==> src/rtl/uart_tx_ctrl.sv <==
// UART transmit sequencer: serialises one word per handshake into a start/data/parity/stop frame,
// paced by the shared baud timer's oversampling tick, which it gates through baud_en.
module uart_tx_ctrl #(
  parameter int DBIT       = 8,
  parameter int OVERSAMPLE = 16,
  parameter int SB_TICK    = 16
) (
  input  logic            clk,
  input  logic            reset,
  input  logic            s_tick,
  input  logic [DBIT-1:0] tx_data,
  input  logic            tx_valid,
  output logic            tx_ready,
  input  logic            parity_en,
  input  logic            parity_odd,
  output logic            tx,
  output logic            tx_done,
  output logic            busy,
  output logic            baud_en
);

  typedef enum logic [2:0] {IDLE, START, DATA, PARITY, STOP} state_t;

  localparam logic [5:0] OS_LAST  = 6'(OVERSAMPLE - 1);
  localparam logic [5:0] SB_LAST  = 6'(SB_TICK - 1);
  localparam logic [2:0] BIT_LAST = 3'(DBIT - 1);

  state_t          state_q, state_d;
  logic [5:0]      tick_q, tick_d;
  logic [2:0]      bit_q, bit_d;
  logic [DBIT-1:0] shift_q, shift_d;
  logic            par_en_q, par_en_d;
  logic            par_bit_q, par_bit_d;
  logic            tx_q, tx_d;
  logic            done_q, done_d;

  function automatic logic calc_parity(input logic [DBIT-1:0] data, input logic odd);
    return (^data) ^ odd;
  endfunction

  always_ff @(posedge clk or negedge reset) begin
    if (!reset) begin
      state_q   <= IDLE;
      tick_q    <= '0;
      bit_q     <= '0;
      shift_q   <= '0;
      par_en_q  <= 1'b0;
      par_bit_q <= 1'b0;
      tx_q      <= 1'b1;
      done_q    <= 1'b0;
    end else begin
      state_q   <= state_d;
      tick_q    <= tick_d;
      bit_q     <= bit_d;
      shift_q   <= shift_d;
      par_en_q  <= par_en_d;
      par_bit_q <= par_bit_d;
      tx_q      <= tx_d;
      done_q    <= done_d;
    end
  end

  always_comb begin
    state_d   = state_q;
    tick_d    = tick_q;
    bit_d     = bit_q;
    shift_d   = shift_q;
    par_en_d  = par_en_q;
    par_bit_d = par_bit_q;
    done_d    = 1'b0;
    case (state_q)
      IDLE: begin
        if (tx_valid) begin
          shift_d   = tx_data;
          par_en_d  = parity_en;
          par_bit_d = calc_parity(tx_data, parity_odd);
          tick_d    = '0;
          state_d   = START;
        end
      end
      START: begin
        if (s_tick) begin
          if (tick_q == OS_LAST) begin
            tick_d  = '0;
            bit_d   = '0;
            state_d = DATA;
          end else begin
            tick_d = tick_q + 6'd1;
          end
        end
      end
      DATA: begin
        if (s_tick) begin
          if (tick_q == OS_LAST) begin
            tick_d  = '0;
            shift_d = shift_q >> 1;
            if (bit_q == BIT_LAST) begin
              state_d = par_en_q ? PARITY : STOP;
            end else begin
              bit_d = bit_q + 3'd1;
            end
          end else begin
            tick_d = tick_q + 6'd1;
          end
        end
      end
      PARITY: begin
        if (s_tick) begin
          if (tick_q == OS_LAST) begin
            tick_d  = '0;
            state_d = STOP;
          end else begin
            tick_d = tick_q + 6'd1;
          end
        end
      end
      STOP: begin
        if (s_tick) begin
          if (tick_q == SB_LAST) begin
            tick_d  = '0;
            done_d  = 1'b1;
            state_d = IDLE;
          end else begin
            tick_d = tick_q + 6'd1;
          end
        end
      end
      default: state_d = IDLE;
    endcase

    // tx is registered from the next state so the line changes on the same edge as the FSM
    tx_d = 1'b1;
    case (state_d)
      START:   tx_d = 1'b0;
      DATA:    tx_d = shift_d[0];
      PARITY:  tx_d = par_bit_q;
      default: tx_d = 1'b1;
    endcase
  end

  assign tx       = tx_q;
  assign tx_done  = done_q;
  assign tx_ready = (state_q == IDLE);
  assign busy     = (state_q != IDLE);
  assign baud_en  = busy;

endmodule

==> config.mk <==
export PLATFORM = asap7
export DESIGN_NAME = uart_tx_ctrl
export DESIGN_NICKNAME = d
export VERILOG_FILES = /design/src/rtl/uart_tx_ctrl.sv
export SDC_FILE = /design/constraint.sdc
export NUM_CORES = 1
export LEC_CHECK = 0
export ABC_AREA = 1
export BUFFER_PORTS_ARGS = -buffer_cell BUFx2_ASAP7_75t_R
export CAP_MARGIN = 20
export CORE_UTILIZATION = 35
export CORNER = BC
export CTS_CLUSTER_DIAMETER = 15
export DETAILED_ROUTE_END_ITERATION = 16
export SYNTH_ARGS = -nofsm -noshare
export SYNTH_HDL_FRONTEND = slang
export SYNTH_SLANG_ARGS = --single-unit
==> constraint.sdc <==
# times in ps, capacitances in fF
create_clock -name clk -period 410 [get_ports clk]
set_clock_uncertainty 15 [all_clocks]
set_input_delay 82 -clock clk [delete_from_list [all_inputs] [get_ports clk]]
set_output_delay 82 -clock clk [all_outputs]
set_load 0.5 [all_outputs]
**Yosys cells after proc, flatten, opt, wreduce, memory -nomap -nowiden**

Cells that the tools add are included.

- Add/sub/neg operators: 2
- Eq/ne operators: 16
- Multiplexer cells: 30
- Bitwise logic cells: 1
- Reductions and logical operators: 11

Operators by type and width:

| cell | count |
|---|---|
| 2-to-1 mux 3 bit | 16 |
| 2-to-1 mux 8 bit | 3 |
| 2-to-1 mux 6 bit | 3 |
| case mux 8 bit (2 select lines) | 1 |
| case mux 3 bit (5 select lines) | 1 |
| == test 3 x 2 -> 1 bit, second input constant | 4 |
| != test 2 bit, second input constant | 6 |
| case mux 6 bit (2 select lines) | 1 |
| parity 8 bit | 1 |
| adder 6 x 1 -> 6 bit, second input constant | 1 |
| == test 3 x 1 -> 1 bit, second input constant | 2 |
| == test 3 bit, second input constant | 2 |
| == test 6 x 4 -> 1 bit, second input constant | 1 |
| case mux 3 bit (2 select lines) | 1 |
| AND reduction 6 bit | 1 |
| nonzero test 2 bit | 3 |
| AND reduction 4 bit | 1 |
| OR reduction 4 bit | 1 |
| adder 3 x 1 -> 3 bit, second input constant | 1 |
| logical NOT 3 bit | 1 |
| 2-to-1 mux 1 bit | 3 |
| case mux 1 bit (3 select lines) | 1 |
| AND reduction 3 bit | 1 |
| nonzero test 3 bit | 1 |
| 3 further kinds | 3 |

- Register bits after elaboration: 24
- Bits of input ports: 14
- Output and inout bits: 5
- Logic and storage cells: 69

**Depth between registers and ports, before layout**

Gate-level depths: netlist of the first run.

- Depth in word-level cells: 7
- Depth in mapped cells: 9
- Gate-level depth less buffers: 9

**Worst setup path after synthesis of the first run**

No wires, ideal clock.

- Path type: input-to-reg
- From: input port tx_valid
- To: register tx_q (netlist: tx)
- Library setup time: 14.7 ps
- Data arrival time: 190.8 ps
- Required time: 380.3 ps
- Path slack: 189.5 ps
- Stages: 8
- Buffers on the path: 1
- Cell sequence: BUFx3 -> NAND2x2 -> INVx6 -> AOI21x1 -> NAND2x2 -> NAND2x2 -> NOR2x2 -> NOR2x2

- Elaborated cells on any way between the ends: 8
- Those cells by class: 3 x eq/ne; 5 x mux

RTL lines:

| element | line | source |
|---|---|---|
| from (decl) | 12 | `input logic tx_valid,` |
| 2-to-1 mux 8 bit | 73 | `if (tx_valid) begin` |
| case mux 8 bit (2 select lines) | 71 | `case (state_q)` |
| net shift_d[0] | 31 | `logic [DBIT-1:0] shift_q, shift_d;` |
| case mux 1 bit (3 select lines) | 133 | `case (state_d)` |
| net tx_d | 34 | `logic tx_q, tx_d;` |
| to (signal assigned) | 58 | `tx_q <= tx_d;` |
| to (decl) | 34 |  |

The timed path passes the listed nets, and every way through them passes these cells. The select of a mux whose other input is x is not followed.
A chain may end at the register's enable or synchronous reset.

**Worst setup path in the final report of the first run**

- From: register state_q[2]
- To: output port tx_ready

- Cells in the longest elaborated chain, start to end: 1

RTL lines:

| element | line | source |
|---|---|---|
| from (decl) | 28 | `state_t state_q, state_d;` |
| from (signal assigned) | 52 | `state_q <= state_d;` |
| logical NOT 3 bit | 143 | `assign tx_ready = (state_q == IDLE);` |
| to (decl) | 13 | `output logic tx_ready,` |

Every way passes these cells.

==> results of run 1 <==
-- placed cells by master, fill, tap and decap left out, drive strengths merged --
master,synthesis,final
BUF,5,21
OR2,1,1
NAND3,3,3
NAND2,12,12
INV,28,28
XOR2,7,7
NOR2,18,18
TIEHI,1,24
NOR3,2,2
OAI21,4,4
OA21,5,5
AO22,1,1
AND3,16,16
XNOR2,1,1
AO221,6,6
AO21,9,9
AOI21,8,8
DFFASRHQN,24,24
AND2,6,6
-- cell type report --
class	instances	share of cell area, %
multi-input combinational	99	42.9
sequential	24	35.3
tap	58	6.55
inverter	28	5.25
timing repair buffer	18	5.08
tie	24	4.07
clock buffer	3	0.847
-- registers in the layout, indices dropped and copies added, names as in the netlist --
name / flops
par_bit_q: 1
par_en_q: 1
tx_done: 1
tx: 1
state_q: 3
tick_q: 6
shift_q: 8
bit_q: 3
-- power breakdown --
part           switching [mW]  total (mW)  internal [mW]
registers              0.0250       0.150          0.125
clock network          0.0259      0.0360         0.0101
logic                  0.0930       0.164         0.0710
-- worst max-delay path: cells and delay by family, from the launching register on --
family                 cells  cell delay [ps]
AND/OR/NAND/NOR            1               42
buffers and inverters      1               21
flip-flops                 1               63
-- synth_stat cells, drive strengths merged --
cell,number,area (um2)
AO22,1,0.131
NAND3,3,0.481
NOR2,18,1.92
AOI21,8,0.933
AND2,6,0.583
OA21,5,0.510
AND3,16,1.41
NOR3,2,0.321
XOR2,7,1.12
OAI21,4,0.467
INV,28,1.36
XNOR2,1,0.160
OR2,1,0.0875
TIEHI,1,0.0437
NAND2,12,1.28
BUF,5,0.714
DFFASRHQN,24,9.10
AO21,9,0.787
AO221,6,0.875
-- cells by family (layout without fill, tap and decap cells) --
logic type	Yosys count	count (layout)	synth area share [%]
other cells	1	24	0.196
compound gates	33	33	16.6
xor+xnor	8	8	5.76
buf+inv	33	49	9.29
flops	24	24	40.8
simple gates	58	58	27.3
-- how the worst max path moves through the flow --
stage                          start        to  slack, ps  depth (start not counted)
after global placement      tx_valid        tx        175                          8
after global routing      state_q[2]  tx_ready        141                          2
final                     state_q[2]  tx_ready        146                          2
after detailed placement    tx_valid        tx        174                          8
after CTS                 state_q[2]  tx_ready        146                          2
after floorplan             tx_valid        tx        189                          8
-- per-layer routing --
metal,up-vias,routed length [um]
M7,-,0
M6,0,0
M5,0,13
M4,12,26
M3,68,169
M2,785,138
M1,558,-
==> reports/metrics.yaml, run 1 <==
layout-drive-gt1-share_pct: 27.6
drc: 0
cts_tree: "done"
setup_tns_ps: 0
post_cts_resize_count: 0
cts_buffer_depth: 2
holdWs_ps: 31.9
r2r-start: "state_q[2]"
ff2ff_setup_slack_ps: 173
tightest_slew_ps: 83.2
io_pins: 19
whs_path_depth: 2
peakVddDrop_v: 0.00251
seq_area_frac_synth_pct: 40.8
utilization_pct: 41.5
fmax_mhz: 3790
rows: 29
critPathKind: "reg2out"
run_status: "finished, final reports clean"
worstRegToRegCells: 8
grt_overflow: 0
hold_path.class: "reg2reg"
power.density_mw_per_mm2: 13600
pre_cts_slack_ps: 174
seqCellArea_um2: 9.10
clkTransAtPathRegs_ps: 29
min_period_ps: 264
vias: 1423
cts-root-buf: "BUFx2"
final_nets: 212
core-area_um2: 62.2
htree_levels: 1
rsz0062_at_grt: "false"
syn_inst: 157
cts_made_buffers: 3
critPathSlowestCell: "DFFASRHQNx1"
grt_busiest_layer: "M2"
clk_latency_ps: 36
setup_viol: 0
start_util_pct: 35.9
synth_seq_cells: 24
final_max_slew_viol_count: 0
placed_cell_area_um2: 25.6
critical_path.max_fanout: 11
synth.avg_cell_area_um2: 0.142
grtUsagem2_pct: 10.2
viasPerCell: 5.60
finalWorstSetupSlack_ps: 146
worstPathArrival_ps: 167
required_ps: 313
grt_pass1_vias: 1400
crit_chain: "AND3x2 > BUFx2"
first_pass_iters: 4
relSlewSlack_pct: 74.0
detail-route-antenna-nets: 0
cts_hold_buf: 0
use_m3_pct: 9.32
port_buffers: 18
endpoint_kind: "primary output"
fin_crit_sh_pct: 64.4
areaGrowthSynthToFinish_pct: 15.8
stdcell_count: 254
final_hold_viol_count: 0
routed_wirelength_um: 349
grt_pass1_wl_um: 598
grt_max_degree: 25
gp_congestion: 0.496
wl_per_cell_um: 1.37
postCtsSetupBuffers: 0
worstSetupStartpointType: "register"
p_total_mw: 0.350
drtIter0Drc: 20
r2r-end: "tx"
p_leak_nw: 12.8
max_stage_delay_ps: 63
multi_input_area_um2: 11.1
diodes: 0
grtUsagem4_pct: 1.56
cap_violations: 0
netlist_area_um2: 22.3
dp_cells: 251
synth_warnings: 1
fin_area_um2: 25.8
die-height_um: 9.98
whs_endpoint: "shift_q[7]"
cts.sinks: 24
grtUsageTotal_pct: 4.68
nFillCells: 337
hpwlAfterDp_um: 275
yosys.cell_types.count: 28
die_w_um: 9.98
dieArea_um2: 99.6
min_from: "shift_q[7]"
No activity file was read; power rests on OpenSTA's default activity.
==> run 2, diff against run 1 <==
==> constraint.sdc (replaced) <==
# times in ps, capacitances in fF
create_clock -name clk -period 230 [get_ports clk]
set_clock_uncertainty 15 [all_clocks]
set_input_delay 46 -clock clk [delete_from_list [all_inputs] [get_ports clk]]
set_output_delay 46 -clock clk [all_outputs]
set_load 0.5 [all_outputs]
==> run 2 against run 1 <==
Net effect:
- cell area grew 1.6%
- combinational power grew 88%
- final cell count grew 2.0%
- largest cell class unchanged
- register-to-register slack lost 160 ps
- highest routed layer unchanged
- setup slack lost 140 ps
- power grew 84%
==> reports/metrics.yaml, run 2 (synthesized netlist as in run 1, its figures left out) <==
cp_top_family: "flip-flops"
p_comb_share_pct: 47.9  # +1.0 points
postCtsSetupBuffers: 0  # unchanged
worstPathArrival_ps: 159  # -8 ps
wl_per_cell_um: 1.37  # -0.24%
critPathKind: "reg2out"
diodes: 0  # unchanged
cts_buffer_depth: 2  # unchanged
grt_overflow: 0  # unchanged
relSlewSlack_pct: 74.7  # +0.72 points
final_nets: 216  # +1.9%
io_pins: 19  # unchanged
stdcell_count: 259  # +2.0%
mostFrequentLayoutCell: "INVx1"
post_cts_resize_count: 0  # unchanged
port_buffers: 18  # unchanged
setup_viol: 0  # unchanged
max_flop_register: "shift_q"
p_leak_nw: 13.3  # +3.8%
clk_latency_ps: 37  # +2 ps
hpwlAfterDp_um: 282  # +2.7%
required_ps: 169  # -144 ps
grt_pass1_vias: 1355  # -3.2%
die-height_um: 9.98  # unchanged
start_util_pct: 35.9  # unchanged
largestRegisters: "shift_q: 8 flops, tick_q: 6 flops"
most-common-layout-cells: "INVx1 (26), DFFASRHQNx1 (24), TIEHIx1 (24), BUFx2 (21), AND3x1 (15)"
p_int_mw: 0.379  # +84%
viasPerCell: 5.36  # -4.3%
layout-drive-gt1-share_pct: 29.4  # +1.8 points
cts_tree: "done"
tightest_slew_ps: 80.9  # -2.32 ps
critPathSlowestCell: "DFFASRHQNx1"
gp_congestion: 0.514  # +3.7%
netSwitchingFraction_pct: 41.1  # about the same
max_stage_delay_ps: 56  # -7 ps
cts-root-buf: "BUFx2"
dieArea_um2: 99.6  # unchanged
peakVddDrop_v: 0.00468  # +86%
detail-route-antenna-nets: 0  # unchanged
p_clk_share_pct: 11.3  # +1.0 points
drtIter0Drc: 20  # unchanged
final_max_slew_viol_count: 0  # unchanged
grt_max_degree: 25  # unchanged
min_period_ps: 220
rsz0062_at_grt: "false"
core-area_um2: 62.2  # unchanged
vias: 1388  # -2.5%
cts_hold_buf: 0  # unchanged
grtUsageTotal_pct: 4.68  # unchanged
power.density_mw_per_mm2: 24600  # +81%
die_w_um: 9.98  # unchanged
power_frac_seq_pct: 40.9  # -1.9 points
cap_violations: 0  # unchanged
hold_path.class: "in2async"
holdWs_ps: 0.278  # -31.6 ps
worstSetupStartpointType: "register"
run_status: "finished, final reports clean"
setup_tns_ps: 0  # unchanged
critical_path.max_fanout: 11  # unchanged
cts_made_buffers: 3  # unchanged
crit_chain: "AND3x2 > BUFx2"
fin_crit_sh_pct: 95.8
final_hold_viol_count: 0  # unchanged
htree_levels: 1  # unchanged
dp_cells: 255  # +1.6%
endpoint_kind: "primary output"
drc: 0  # unchanged
power_switching_mw: 0.265  # +84%
cts.sinks: 24  # unchanged
routed_wirelength_um: 355  # +1.7%
rows: 29  # unchanged
largest_reg_flops: 8  # unchanged
clkTransAtPathRegs_ps: 33  # +4 ps
nFillCells: 338  # +0.30%
cp_num_buf_inv: 1  # unchanged
first_pass_iters: 3  # -1
areaGrowthSynthToFinish_pct: 17.7
grt_pass1_wl_um: 594  # -0.67%
fmax_mhz: 4540
[run 2: worst reg2reg max path: stages, from the launching register on]
cell         delay [ps]
DFFASRHQNx1          56
AND3x2               33
NAND2x2              29
INVx6                12
AOI21x1              17
NAND2x2              10
NAND2x2              11
NOR2x2               11
NOR2x2                7
[run 2: power groups by stage]
| stage | combinational, mW | sequential (mW) | clock, mW |
|---|---|---|---|
| floorplan | 0.267 | 0.267 | 0 |
| global placement | 0.309 | 0.268 | 0 |
| detailed placement | 0.310 | 0.268 | 0 |
| CTS | 0.310 | 0.264 | 0.0738 |
| global route | 0.324 | 0.267 | 0.0778 |
| finish | 0.308 | 0.263 | 0.0725 |
[run 2: area by class of cell]
class                      instances  area, um2  share of cell area [%]
clock buffer                       3      0.219                   0.834
clock inverter                     1     0.0729                   0.278
inverter                          28       1.36                    5.17
multi-input combinational         99       11.1                    42.2
sequential                        24       9.10                    34.7
tap                               58       1.69                    6.45
tie                               24       1.05                    4.00
timing repair buffer              22       1.66                    6.34
[run 2: final timing paths]
kind	cells after the start	to	start	slack, ps
setup / recovery	2	tx_ready	state_q[0]	10
hold / removal	1	bit_q[1]	reset	0.3
setup reg to reg	8	tx	state_q[0]	18
hold reg to reg	2	shift_q[7]	shift_q[7]	32
max in group asynchronous	1	tx	reset	161
min in group clk	2	shift_q[7]	tx_data[7]	6
[run 2: routing by layer]
metal,vias to the layer above,GRT usage (%),share of wire (%),wire [um]
M7,-,0,0,0
M1,567,-,-,-
M2,751,10.1,38,135
M6,0,0,0,0
M5,0,1.41,3.4,12
M4,14,1.60,8.7,31
M3,56,9.57,50,177
[run 2: through the flow]
stage / setup slack [ps] / cell area, um2 / power (mW) / utilization [%]
after CTS: 8.94 / 26.2 / 0.648 / 42.2
after global placement: 22.7 / 25.9 / 0.577 / 41.7
after detailed placement: 20.3 / 25.9 / 0.578 / 41.7
final: 9.70 / 26.2 / 0.644 / 42.2
after global routing: 2.89 / 26.2 / 0.669 / 42.2
after floorplan: 25.2 / 23.3 / 0.534 / -
==> run 3, diff against run 2 <==
--- a/config.mk
+++ b/config.mk
@@ -8,10 +8,12 @@
 export ABC_AREA = 1
 export BUFFER_PORTS_ARGS = -buffer_cell BUFx2_ASAP7_75t_R
 export CAP_MARGIN = 20
+export CORE_MARGIN = 1.2
 export CORE_UTILIZATION = 35
 export CORNER = BC
 export CTS_CLUSTER_DIAMETER = 15
 export DETAILED_ROUTE_END_ITERATION = 16
+export MAX_ROUTING_LAYER = M5
 export SYNTH_ARGS = -nofsm -noshare
 export SYNTH_HDL_FRONTEND = slang
 export SYNTH_SLANG_ARGS = --single-unit
==> run 3 against run 2 <==
Net effect:
- flip-flop and latch count stayed put
- core utilization is 0.42 points higher
- via count is 2.4% higher
- die area is 8.2% higher
- clock-buffer cell count stayed put
- sequential power hardly changed
- power is 1.2% higher
- largest cell class unchanged
- global-route usage is 1.0 points higher
- sequential share of layout area is 0.34 points lower
- clock power hardly changed
- worst hold slack better by 0.24 ps
- register-to-register slack better by 3 ps
==> reports/metrics.yaml, run 3 (synthesized netlist as in run 1, its figures left out) <==
crit_chain: "AND3x2 > BUFx3 > BUFx2"
largestRegisters: "shift_q: 8 flops, tick_q: 6 flops"
rsz0062_at_grt: "false"
routed_wirelength_um: 362  # +2.0%
cap_violations: 0  # unchanged
grt_pass1_vias: 1349  # -0.44%
m3_length_um: 174  # -1.7%
fin_crit_sh_pct: 95.7  # about the same
dieArea_um2: 108  # +8.2%
power.density_mw_per_mm2: 24600  # +0.22%
grtUsageTotal_pct: 5.69  # +1.0 points
max_flop_register: "shift_q"
final_max_slew_viol_count: 0  # unchanged
placed_cell_area_um2: 26.0  # +0.34%
hpwlAfterDp_um: 282  # about the same
detail-route-antenna-nets: 0  # unchanged
cp_top_family: "flip-flops"
m2Wirelength_um: 161  # +19%
relSlewSlack_pct: 74.1  # -0.67 points
critPathKind: "reg2out"
areaGrowthSynthToFinish_pct: 18.8
holdWs_ps: 0.518  # +0.241 ps
layout-drive-gt1-share_pct: 30.4  # +1.0 points
peakVddDrop_v: 0.00431  # -7.9%
setup_viol: 0  # unchanged
cts_hold_buf: 0  # unchanged
die_w_um: 10.4  # +4.0%
worstPathArrival_ps: 159  # about the same
diodes: 0  # unchanged
viasPerCell: 5.42  # +1.2%
endpoint_kind: "primary output"
tightest_slew_ps: 83.0  # +2.15 ps
final_hold_viol_count: 0  # unchanged
critical_path.max_fanout: 9  # -2
stdcell_count: 262  # +1.2%
clk_latency_ps: 37  # about the same
wl_m4_um: 18  # -42%
cts.sinks: 24  # unchanged
drtIter0Drc: 38  # +90%
port_buffers: 18  # unchanged
cts_made_buffers: 3  # unchanged
vias: 1421  # +2.4%
dp_cells: 256  # +0.39%
worstSetupStartpointType: "register"
p_leak_nw: 13.6  # +2.1%
critPathSlowestCell: "DFFASRHQNx1"
grt_pass1_wl_um: 613  # +3.2%
core-area_um2: 62.2  # unchanged
io_pins: 19  # unchanged
cts_tree: "done"
cp_num_buf_inv: 2  # +1
cts_buffer_depth: 2  # unchanged
rows: 29  # unchanged
run_status: "finished, final reports clean"
fmax_mhz: 4540  # about the same
max_stage_delay_ps: 51  # -5 ps
gp_congestion: 0.599  # +17%
grt_overflow: 0  # unchanged
clkTransAtPathRegs_ps: 32  # about the same
wl_per_cell_um: 1.38  # +0.80%
cts-root-buf: "BUFx2"
hold_path.class: "in2async"
die-height_um: 10.4  # +4.0%
required_ps: 169  # about the same
final_nets: 219  # +1.4%
utilization_pct: 42.6  # +0.42 points
mostFrequentLayoutCell: "INVx1"
largest_reg_flops: 8  # unchanged
first_pass_iters: 4  # +1
drc: 0  # unchanged
htree_levels: 1  # unchanged
grt_max_degree: 25  # unchanged
most-common-layout-cells: "INVx1 (26), DFFASRHQNx1 (24), TIEHIx1 (24), BUFx2 (21), AND3x1 (15)"
setup_tns_ps: 0  # unchanged
fin_area_um2: 26.5  # +1.0%
min_period_ps: 220  # -0.193 ps
start_util_pct: 35.9  # unchanged
-- run 3: cell types whose count changed in the layout (fill, tap and decap cells not counted), sizes merged --
cell  change
BUF       +3
-- run 3: cell type report --
cell class	instances	area [um2]
tie	24	1.05
sequential	24	9.10
fill	339	35.7
inverter	28	1.36
clock inverter	1	0.0729
clock buffer	3	0.219
multi-input combinational	99	11.1
tap	58	1.69
timing repair buffer	25	1.92
-- run 3: final timing paths --
check | slack (ps) | depth (start not counted) | start | endpoint
max | 10 | 3 | state_q[2] | tx_ready
min in group clk | 6 | 2 | tx_data[7] | shift_q[7]
min reg2reg | 34 | 2 | shift_q[7] | shift_q[7]
min | 0.5 | 1 | reset | tx_done
max in group asynchronous | 161 | 1 | reset | tx
max reg2reg | 20 | 8 | state_q[1] | tick_q[3]
-- run 3: report_power, final --
| part | internal, mW | switching (mW) |
|---|---|---|
| Clock | 0.0205 | 0.0520 |
| Sequential | 0.223 | 0.0379 |
| Combinational | 0.142 | 0.177 |
-- run 3: repair_timing --
action	CTS	global route
setup buffers	0	2
gates resized for setup	0	0
endpoints found under the setup margin	0	1
-- run 3: stage by stage --
step | worst slack, ps | total power [mW]
after floorplan | 25.2 | 0.534
after global placement | 25.0 | 0.577
after detailed placement | 25.7 | 0.578
after CTS | 1.67 | 0.649
after global routing | 0.852 | 0.678
final | 9.89 | 0.652
-- run 3: routing by layer --
metal / up-vias / share of wire [%] / global-route usage, %
M7: - / 0 / -
M5: 0 / 1.9 / 1.38
M6: 0 / 0 / -
M2: 795 / 44 / 10.3
M4: 8 / 5.0 / 1.15
M3: 45 / 48 / 8.46
M1: 573 / - / -
